[src/rtl/sqrt_req_sequencer.sv]
// sqrt_req_sequencer: buffers operands in a small FIFO and drives the sqrt
// engine's start/busy/valid handshake one operation at a time, returning each
// result tagged with its operand on a valid/ready stream.
// Optional build macro: SQRT_SEQ_CHECK_EN adds check_err_o, a sticky flag set
// when a captured result is not floor(sqrt(operand)).
module sqrt_req_sequencer #(
  parameter int DEPTH          = 4,
  parameter int TIMEOUT_CYCLES = 64
) (
  input  logic                   clk,
  input  logic                   reset,
  input  logic                   op_valid_i,
  input  logic [31:0]            op_data_i,
  output logic                   op_ready_o,
  output logic [31:0]            eng_a_o,
  output logic                   eng_start_o,
  input  logic [31:0]            eng_result_i,
  input  logic                   eng_valid_i,
  input  logic                   eng_busy_i,
  output logic                   res_valid_o,
  output logic [31:0]            res_data_o,
  output logic [31:0]            res_operand_o,
  input  logic                   res_ready_i,
  output logic                   timeout_o,
  output logic [$clog2(DEPTH):0] count_o
`ifdef SQRT_SEQ_CHECK_EN
  ,
  output logic                   check_err_o
`endif
);

  localparam int AW = $clog2(DEPTH);
  localparam int TW = $clog2(TIMEOUT_CYCLES + 1);
  localparam logic [AW:0]   FULL_CNT = (AW + 1)'(DEPTH);
  localparam logic [TW-1:0] TMO_LAST = TW'(TIMEOUT_CYCLES - 1);

  typedef enum logic [2:0] {IDLE, ISSUE, WAIT_BUSY, WAIT_DONE, OUTPUT} state_t;

  state_t        state;
  logic [31:0]   mem [DEPTH];
  logic [AW-1:0] wr_ptr, rd_ptr;
  logic [TW-1:0] timer;
  logic          push, pop;

  assign op_ready_o = (count_o != FULL_CNT);
  assign push       = op_valid_i && op_ready_o;
  assign pop        = (state == ISSUE);

  // Operand storage; contents need no reset since count gates every read.
  always_ff @(posedge clk) begin
    if (push) mem[wr_ptr] <= op_data_i;
  end

  // FIFO pointers and occupancy; simultaneous push and pop cancel out.
  always_ff @(posedge clk or posedge reset) begin
    if (reset) begin
      wr_ptr  <= '0;
      rd_ptr  <= '0;
      count_o <= '0;
    end else begin
      if (push) wr_ptr <= wr_ptr + 1'b1;
      if (pop)  rd_ptr <= rd_ptr + 1'b1;
      case ({push, pop})
        2'b10:   count_o <= count_o + 1'b1;
        2'b01:   count_o <= count_o - 1'b1;
        default: count_o <= count_o;
      endcase
    end
  end

`ifdef SQRT_SEQ_CHECK_EN
  logic [63:0] chk_r, chk_a, chk_r1;
  logic        chk_bad;

  // Result sanity: r*r <= a < (r+1)*(r+1), evaluated at 64 bits.
  always_comb begin
    chk_r   = {32'd0, eng_result_i};
    chk_a   = {32'd0, eng_a_o};
    chk_r1  = chk_r + 64'd1;
    chk_bad = (chk_r * chk_r > chk_a) || (chk_r1 * chk_r1 <= chk_a);
  end
`endif

  // Sequencer FSM; all engine-facing and result outputs are registered here.
  always_ff @(posedge clk or posedge reset) begin
    if (reset) begin
      state         <= IDLE;
      eng_a_o       <= '0;
      eng_start_o   <= 1'b0;
      res_valid_o   <= 1'b0;
      res_data_o    <= '0;
      res_operand_o <= '0;
      timeout_o     <= 1'b0;
      timer         <= '0;
`ifdef SQRT_SEQ_CHECK_EN
      check_err_o   <= 1'b0;
`endif
    end else begin
      case (state)
        IDLE: begin
          // Busy guard keeps a late-finishing engine (e.g. after a timeout)
          // from seeing a start while it is still working.
          if (count_o != '0 && !eng_busy_i) begin
            eng_a_o     <= mem[rd_ptr];
            eng_start_o <= 1'b1;
            state       <= ISSUE;
          end
        end
        ISSUE: begin
          eng_start_o <= 1'b0;
          timer       <= '0;
          state       <= WAIT_BUSY;
        end
        WAIT_BUSY: begin
          // eng_valid_i may still be high from the previous result, so only
          // a rising busy proves this operation was accepted.
          if (eng_busy_i) begin
            timer <= timer + 1'b1;
            state <= WAIT_DONE;
          end else if (timer == TMO_LAST) begin
            timeout_o <= 1'b1;
            state     <= IDLE;
          end else begin
            timer <= timer + 1'b1;
          end
        end
        WAIT_DONE: begin
          if (eng_valid_i && !eng_busy_i) begin
            res_data_o    <= eng_result_i;
            res_operand_o <= eng_a_o;
            res_valid_o   <= 1'b1;
`ifdef SQRT_SEQ_CHECK_EN
            check_err_o   <= check_err_o | chk_bad;
`endif
            state         <= OUTPUT;
          end else if (timer == TMO_LAST) begin
            timeout_o <= 1'b1;
            state     <= IDLE;
          end else begin
            timer <= timer + 1'b1;
          end
        end
        OUTPUT: begin
          if (res_ready_i) begin
            res_valid_o <= 1'b0;
            state       <= IDLE;
          end
        end
        default: state <= IDLE;
      endcase
    end
  end

endmodule

[config.mk]
export PLATFORM = asap7
export DESIGN_NAME = sqrt_req_sequencer
export DESIGN_NICKNAME = d
export VERILOG_FILES = /design/src/rtl/sqrt_req_sequencer.sv
export SDC_FILE = /design/constraint.sdc
export NUM_CORES = 1
export LEC_CHECK = 0
export ABC_AREA = 1
export BUFFER_PORTS_ARGS = -buffer_cell BUFx2_ASAP7_75t_R
export CORE_MARGIN = 1
export CORE_UTILIZATION = 55
export CORNER = BC
export CTS_CLUSTER_SIZE = 20
export DETAILED_ROUTE_END_ITERATION = 16
export PLACE_DENSITY = 0.75
export SYNTH_ARGS = -nofsm -noshare
export SYNTH_HDL_FRONTEND = slang
export SYNTH_SLANG_ARGS = --single-unit
export TNS_END_PERCENT = 100
[constraint.sdc]
# times in ps, capacitances in fF
create_clock -name clk -period 680 [get_ports clk]
set_input_delay 34 -clock clk [delete_from_list [all_inputs] [get_ports clk]]
set_output_delay 34 -clock clk [all_outputs]
set_load 1 [all_outputs]
==> results of run 1 <==
## power groups by stage
| stage | Clock (mW) | Sequential [mW] | Combinational, mW |
|---|---|---|---|
| floorplan | 0 | 1.17 | 1.10 |
| global placement | 0 | 1.20 | 1.28 |
| detailed placement | 0 | 1.20 | 1.29 |
| CTS | 0.451 | 1.19 | 1.32 |
| global route | 0.468 | 1.20 | 1.39 |
| finish | 0.448 | 1.19 | 1.33 |
## final timing paths
path	start	end
setup / recovery	rd_ptr[1]	eng_a_o[18]
hold / removal	reset	res_data_o[28]
setup reg to reg	rd_ptr[1]	eng_a_o[18]
hold reg to reg	timer[2]	timer[2]
max in group asynchronous	reset	eng_a_o[25]
min in group clk	op_data_i[26]	mem[1][26]
## worst reg2reg max path: stages (launching register included)
cell         delay, ps
DFFASRHQNx1         39
BUFx3               48
INVx1              129
BUFx3               58
AO21x1              29
AO21x1              18
AND3x1              15
NOR2x1               8
## sequential cells by signal, indices dropped and copies added (netlist names)
signal,flops
count_o,3
res_data_o,32
timeout_o,1
mem,128
eng_a_o,32
rd_ptr,2
res_valid_o,1
eng_start_o,1
timer,7
res_operand_o,32
wr_ptr,2
state,3
## layout make-up
class	instances	area (um2)	share of cell area
Inverter	127	5.64	0.0293
Tap cell	124	3.62	0.0188
Clock buffer	50	7.20	0.0374
Timing Repair Buffer	330	24.1	0.125
Multi-Input combinational cell	708	65.5	0.340
Sequential cell	244	81.3	0.422
Clock inverter	1	0.0437	0.000227
Tie cell	116	5.07	0.0263
## timing repair
item,4_1_cts,5_1_grt
gates resized for setup,0,0
hold endpoints to repair,179,18
hold buffers,143,9
## metrics by stage
| step | hold slack [ps] | setup WS [ps] | instances | utilization |
|---|---|---|---|---|
| 6_report | -0.261 | 321 | 1700 | 0.676 |
| 5_1_grt | 0.00946 | 316 | 1700 | 0.676 |
| 4_1_cts | 0.0305 | 328 | 1691 | 0.674 |
| 3_5_place_dp | 40.1 | 333 | 1497 | 0.612 |
| 3_3_place_gp | 38.9 | 334 | 1497 | 0.612 |
| 2_1_floorplan | 30.2 | 431 | 1267 | - |
## metal layers
layer | wire, um | vias up | share of wire | global-route usage
M1 | - | 4404 | - | -
M2 | 1330 | 6037 | 0.40 | 0.280
M3 | 1450 | 822 | 0.44 | 0.199
M4 | 411 | 106 | 0.13 | 0.0279
M5 | 92 | 0 | 0.028 | 0.0224
M6 | 0 | 0 | 0 | 0
M7 | 0 | - | 0 | 0
## cells by family after synthesis
kind of cell | synth area share
AOI/OAI and AO/OA | 0.212
other | 0.000273
buffers and inverters | 0.0837
DFF | 0.508
and+or+nand+nor | 0.189
xor gates and xnor gates | 0.00801
## placed cells by master, fill, tap and decap left out, types with 14 or more instances in the layout
master         n
BUFx2        337
NOR2x1       236
AO21x1       230
DFFHQNx1     128
INVx1        124
DFFASRHQNx1  116
TIEHIx1      116
AO21x2       102
AND3x1        70
BUFx8         30
AOI21x1       14
NAND2x1       14
==> results.ini, run 1 <==
[route]
wl_per_cell_um=1.93
avgViaCountPerCell=6.69
drt_wl_total_mm=3.28
drc=0
dr.pass1.iters=6
vias=11369
drtAntennaViolNets=0
drt_iter0_markers=262

[pwr]
p_switching_mw=1.00
pwr-share-seq=0.401
pwr-share-comb=0.448
ir_drop_uv=5020
p_int_mw=1.96
powerDensity_mw_per_mm2=15400
power_frac_clock=0.151
finalPower_mw=2.96
leakage_nw=97.3
swShare=0.338

[outcome]
status=finished, violations left
violations=negative hold slack

[floorplanning]
rows=62
die_x_um=19.1
coreArea_um2=285
die_h_um=19.1
start_util=0.563
die_area_um2=364
pin_count=173

[logic_synthesis]
synth_area_leaders=DFFASRHQNx1 27%, DFFHQNx1 23%, NOR2x1 13%, AO21x1 13%, AO21x2 6.5%
yosys_warnings=1
yosysTopAreaCellShare=0.275
yosysTopAreaCell=DFFASRHQNx1
avgSynthCellArea_um2=0.139
synth_flop_cell=DFFHQNx1
syn_area_um2=160
async_reset_ff_frac=0.475
synth_seq_cells=244
synth_cells=1152
ys_seq_area_frac=0.508
ys_types=29
yosysMostFrequentCell=NOR2x1
ys_top_cells_by_count=237 x NOR2x1, 230 x AO21x1, 128 x DFFHQNx1, 124 x INVx1, 116 x DFFASRHQNx1

[global_route]
grt_pass1_vias=10103
gr-total-overflow=0
grt_pass1_wl_mm=5.20
grt_max_degree=69
grtUsageTotal=0.107

[critical_path]
crit_arrival_ps=415
cp_cell_sequence=BUFx3, INVx1, BUFx3, AO21x1, AO21x1, AND3x1, NOR2x1
critPathMaxFanout=66
critPathTopFamily=buffers and inverters
slowest_delay_ps=107
cp_slowest_cell=INVx1
critPathKind=flip-flop to flip-flop
worstPathRequired_ps=737
start_kind=flip-flop
reg2reg_slack_ps=321
cp.depth=7
rr_worst_depth=7
worstSetupEndpointType=flip-flop
path_buf_inv=3

[timing]
fin_hold_ws_ps=-0.261
fin_crit_ps=359
clock_skew_ps=5.11
finalSetupViolCount=0
rsz0062_at_grt=no
tightest_slew_ps=243
finalHoldViolations=1
setup_tns_ps=0
relSlewSlack=0.240
final_max_slew_viol_count=0
fin_crit_sh=0.527
fmax_ghz=2.79

[layout]
fillers=1465
area_growth_pct=20.2
drive_above_1_share=0.327
n_antenna_cell=0
fin_nets=1625
stdcell_area_um2=193

[clock_network]
cts_tree=built
clkSinkCount=244
clk_pin_slew_ps=12
root_buffer=BUFx4
cts_post_setup_buffers_inserted=0
cts_buffers=28
clk_path_buf_depth=3
worstSkewPairLatency_ps=73
cts_max_level=1

[flow_run]
max_cap_viol_count=0

[placement]
postPlaceCellArea_um2=174
place_congestion=0.558
hpwlAfterDp_mm=2.09
portBuffers=172

[min_path]
worstHoldPathType=primary input to async pin

Note: power is estimated with default switching activity, not from simulation.
==> run 2: changes to the inputs <==
==> constraint.sdc (replaced) <==
# times in ps, capacitances in fF
create_clock -name clk -period 360 [get_ports clk]
set_input_delay 18 -clock clk [delete_from_list [all_inputs] [get_ports clk]]
set_output_delay 18 -clock clk [all_outputs]
set_load 1 [all_outputs]
==> results.ini, run 2 (same netlist as run 1, synthesis figures left out) <==
[global_route]
gr-total-overflow=0  ; unchanged
grt_pass1_wl_mm=5.48  ; +5.5%
grt_max_degree=74  ; +7.2%
grt_pass1_vias=10569  ; +4.6%
grtUsageTotal=0.114  ; +0.00661

[pwr]
finalPower_mw=5.68  ; +92%
powerDensity_mw_per_mm2=28000  ; +82%
leakage_nw=105  ; +7.7%
ir_drop_uv=9390  ; +87%

[critical_path]
rr_worst_depth=7  ; unchanged
critPathKind=flip-flop to flip-flop
cp_slowest_cell=AND3x2
cp_cell_sequence=NAND2x2, OA21x2, AND3x2, BUFx6f, NOR2x1, AO21x2, BUFx2
reg2reg_slack_ps=87  ; -235 ps
worstReg2RegStart=count_o[1]
worstReg2RegEnd=mem[0][3]
start_kind=flip-flop
worstPathRequired_ps=428  ; -309 ps
critPathMaxFanout=38  ; -42%
path_buf_inv=2  ; -1
crit_arrival_ps=341  ; -74 ps
slowest_delay_ps=64  ; -43 ps
worstSetupEndpointType=flip-flop
critPathTopFamily=simple AND/OR/NAND/NOR gates

[clock_network]
clk_pin_slew_ps=12  ; about the same
root_buffer=BUFx4
hold_buffers=270  ; +89%
clkSinkCount=244  ; unchanged
clk_path_buf_depth=3  ; unchanged
cts_resized=0  ; unchanged
cts_post_setup_buffers_inserted=0  ; unchanged
cts_max_level=1  ; unchanged
cts_tree=built
cts_buffers=28  ; unchanged
worstSkewPairLatency_ps=74  ; about the same

[placement]
hpwlAfterDp_mm=2.16  ; +3.2%
pre_cts_ws_ps=103  ; -230 ps
postPlaceCellArea_um2=175  ; +0.67%
place_congestion=0.562  ; +0.63%
portBuffers=172  ; unchanged
dp_cells=1505  ; +0.53%

[route]
routed-wl-m4_um=437  ; +6.3%
drt_wl_total_mm=3.52  ; +7.3%
wl_per_cell_um=1.92  ; -0.48%
wl_m3_mm=1.61  ; +11%
dr.pass1.iters=4  ; -2
avgViaCountPerCell=6.54  ; -2.2%
drt-m2-wl_mm=1.37  ; +3.5%
drtAntennaViolNets=0  ; unchanged
drt_iter0_markers=306  ; +17%
drc=0  ; unchanged
vias=11991  ; +5.5%

[timing]
fin_crit_sh=0.760  ; +0.232
finalHoldViolations=0  ; -1
final_max_slew_viol_count=0  ; unchanged
fin_crit_ps=273  ; -85.1 ps
setup_ws_ps=86.5  ; -235 ps
setup_tns_ps=0  ; unchanged
fmax_ghz=3.66  ; +31%
rsz0062_at_grt=no
finalSetupViolCount=0  ; unchanged
clock_skew_ps=5.74  ; +0.633 ps
fin_hold_ws_ps=2.29  ; +2.55 ps
tightest_slew_ps=195  ; -48.2 ps
relSlewSlack=0.391  ; +0.151

[floorplanning]
die_h_um=19.1  ; unchanged
die_x_um=19.1  ; unchanged
start_util=0.563  ; unchanged
coreArea_um2=285  ; unchanged
rows=62  ; unchanged
die_area_um2=364  ; unchanged
pin_count=173  ; unchanged

[flow_run]
max_cap_viol_count=0  ; unchanged

[layout]
seqCellArea_um2=81.3  ; unchanged
area_growth_pct=26.5
fillers=1426  ; -2.7%
multi_input_area_um2=65.5  ; unchanged
stdcell_area_um2=203  ; +5.3%
fin_nets=1757  ; +8.1%
n_antenna_cell=0  ; unchanged
mostFrequentLayoutCells=458 x BUFx2, 236 x NOR2x1, 230 x AO21x1
regMostFlops=mem
drive_above_1_share=0.379  ; +0.0524
post-route-util=0.712  ; +0.0356
largest_reg_flops=128  ; unchanged
final_cells=1833  ; +7.8%
final_common_cell=BUFx2

[min_path]
worstHoldStart=eng_result_i[31]
worstHoldPathType=primary input to flip-flop
min_to=res_data_o[31]
holdPathStages=6

[outcome]
status=complete, no violations

[run 2: power by group]
part           leakage (nW)  internal, mW  switching [mW]
Clock                  5.93         0.482           0.358
Combinational          65.4          1.37            1.25
Sequential             33.4          1.89           0.335
Total                   105          3.74            1.94
[run 2: routing by layer]
layer	part of all wire	GRT usage
M4	0.12	0.0318
M5	0.028	0.0229
M6	0	0
M2	0.39	0.291
M7	0	0
M3	0.46	0.216
[run 2: how the worst max path moves through the flow]
| stage | from | to | slack, ps | depth (start not counted) |
|---|---|---|---|---|
| 2_1_floorplan | reset | count_o[0] | 127 | 1 |
| 3_3_place_gp | count_o[0] | mem[0][28] | 105 | 6 |
| 3_5_place_dp | rd_ptr[0] | eng_a_o[5] | 103 | 6 |
| 4_1_cts | count_o[1] | mem[0][3] | 90 | 7 |
| 5_1_grt | count_o[1] | mem[0][3] | 81 | 7 |
| 6_report | count_o[1] | mem[0][3] | 87 | 7 |
[run 2: final cells by class]
type / count / share of cell area
multi-input cells: 708 / 0.323
well taps: 124 / 0.0178
inverters: 127 / 0.0278
repair buffers: 462 / 0.169
clock inverters: 3 / 0.000791
clock buffers: 49 / 0.0347
flip-flops and latches: 244 / 0.401
tie cells: 116 / 0.0250
[run 2: worst register-to-register path, delay by kind of cell (launching register included)]
family                 cells  stage delay, ps
AND/OR/NAND/NOR            3             109
buffers and inverters      2              53
AO/OA/AOI/OAI              2              48
flip-flops                 1              59
==> run 3: changes to the inputs <==
==> constraint.sdc (replaced) <==
# times in ps, capacitances in fF
create_clock -name clk -period 260 [get_ports clk]
set_input_delay 13 -clock clk [delete_from_list [all_inputs] [get_ports clk]]
set_output_delay 13 -clock clk [all_outputs]
set_load 1 [all_outputs]
==> results.ini, run 3 (same netlist as run 1, synthesis figures left out) <==
[outcome]
status=complete, no violations

[route]
avgViaCountPerCell=6.56  ; +0.33%
drc=0  ; unchanged
vias=12339  ; +2.9%
dr.pass1.iters=4  ; unchanged
wl_per_cell_um=1.91  ; -0.70%
drtAntennaViolNets=0  ; unchanged
drt_iter0_markers=306  ; unchanged
drt_wl_total_mm=3.59  ; +1.8%

[global_route]
grtUsageTotal=0.118  ; +0.00390
grt_pass1_vias=11215  ; +6.1%
grt_max_degree=53  ; -28%
gr-total-overflow=0  ; unchanged
grt_pass1_wl_mm=5.67  ; +3.5%

[clock_network]
clkSinkCount=244  ; unchanged
clk_pin_slew_ps=13  ; about the same
cts_buffers=28  ; unchanged
cts_tree=built
worstSkewPairLatency_ps=74  ; about the same
cts_max_level=1  ; unchanged
root_buffer=BUFx4
cts_resized=0  ; unchanged
cts_post_setup_buffers_inserted=0  ; unchanged
clk_path_buf_depth=3  ; unchanged

[timing]
relSlewSlack=0.558  ; +0.167
fmax_ghz=3.93  ; +7.5%
clock_skew_ps=5.27  ; -0.469 ps
fin_hold_ws_ps=3.82  ; +1.52 ps
finalSetupViolCount=0  ; unchanged
rsz0062_at_grt=no
tightest_slew_ps=142  ; -53.4 ps
fin_crit_sh=0.978  ; +0.219
final_max_slew_viol_count=0  ; unchanged
setup_tns_ps=0  ; unchanged
fin_crit_ps=254  ; -19.1 ps
finalHoldViolations=0  ; unchanged
setup_ws_ps=5.61  ; -80.9 ps

[floorplanning]
start_util=0.563  ; unchanged
die_x_um=19.1  ; unchanged
coreArea_um2=285  ; unchanged
die_area_um2=364  ; unchanged
rows=62  ; unchanged
pin_count=173  ; unchanged
die_h_um=19.1  ; unchanged

[placement]
dp_cells=1520  ; +1.0%
pre_cts_ws_ps=42.8  ; -59.7 ps
hpwlAfterDp_mm=2.13  ; -1.3%
portBuffers=172  ; unchanged
place_congestion=0.569  ; +1.4%
postPlaceCellArea_um2=177  ; +0.91%

[layout]
drive_above_1_share=0.396  ; +0.0172
final_cells=1880  ; +2.6%
fillers=1361  ; -4.6%
n_antenna_cell=0  ; unchanged
seqCellArea_um2=81.3  ; unchanged
stdcell_area_um2=206  ; +1.8%
multi_input_area_um2=65.5  ; unchanged
largest_reg_flops=128  ; unchanged
fin_nets=1806  ; +2.8%
final_common_cell=BUFx2
mostFrequentLayoutCells=488 x BUFx2, 236 x NOR2x1, 230 x AO21x1
area_growth_pct=28.8
regMostFlops=mem

[critical_path]
cp_cell_sequence=NAND2x2, OA21x2, AND3x2, BUFx6f, NOR2x1, AO21x2, BUFx2
slowest_delay_ps=57  ; -7 ps
cp_slowest_cell=DFFASRHQNx1
path_buf_inv=2  ; unchanged
crit_arrival_ps=320  ; -21 ps
critPathMaxFanout=48  ; +26%
worstSetupEndpointType=flip-flop
critPathTopFamily=simple AND/OR/NAND/NOR gates
start_kind=flip-flop
critPathKind=flip-flop to flip-flop
worstPathRequired_ps=326  ; -102 ps

[pwr]
powerDensity_mw_per_mm2=38500  ; +37%
leakage_nw=108  ; +2.7%
ir_drop_uv=12600  ; +35%

[min_path]
worstHoldPathType=primary input to async pin

[flow_run]
max_cap_viol_count=0  ; unchanged

==> run 3: cell types whose count changed in the layout (fill, tap and decap cells not counted) <==
cell    before  now
BUFx2      458  488
BUFx24       1    0
BUFx3        7   18
BUFx4        4    3
BUFx4f       5    8
BUFx5        2    1
BUFx6f       8   13
INVx1      124  123
INVx2        4    5
INVx3        2    3
==> run 3: metrics by stage <==
stage,total power [mW],util
after floorplan,5.95,-
after global placement,6.47,0.622
after detailed placement,6.50,0.622
final,7.95,0.725
after global routing,8.20,0.725
after CTS,7.91,0.725
==> run 3: layout make-up <==
class                   count  share of cell area
flip-flops and latches    244               0.394
multi-input cells         708               0.318
repair buffers            511               0.186
clock buffers              46              0.0316
inverters                 127              0.0273
tie cells                 116              0.0246
well taps                 124              0.0175
clock inverters             4             0.00120
==> run 3: where the power goes <==
part	internal [mW]	switching, mW
clock network	0.613	0.500
registers	2.61	0.450
logic	1.99	1.78
total	5.22	2.73
==> run 3: worst register-to-register path, stage by stage (launching register included) <==
cell and delay, ps:
DFFASRHQNx1 57, NAND2x2 22, OA21x2 28, AND3x2 27
BUFx6f 19, NOR2x1 60, AO21x2 22, BUFx2 14
==> run 3: worst paths after layout <==
path | slack (ps) | depth (start not counted) | to | from
min | 4 | 6 | res_operand_o[18] | reset
min in group clk | 5 | 6 | mem[2][1] | op_data_i[1]
max in group asynchronous | 209 | 6 | res_data_o[17] | reset
min reg2reg | 45 | 1 | timer[2] | timer[2]
max | 6 | 7 | mem[3][18] | count_o[0]
max reg2reg | 6 | 7 | mem[3][18] | count_o[0]
==> run 3: routing by layer <==
metal	vias up	track usage	routed length [um]
M5	0	0.0222	91
M3	912	0.234	1700
M7	-	0	0
M4	107	0.0320	484
M6	0	0	0
M1	4765	-	-
M2	6555	0.289	1310
==> run 3: repair_timing <==
| action | 4_1_cts | 5_1_grt |
|---|---|---|
| hold buffers | 310 | 0 |
| endpoints found under the hold margin | 220 | 0 |
| setup endpoints to repair | 0 | 0 |
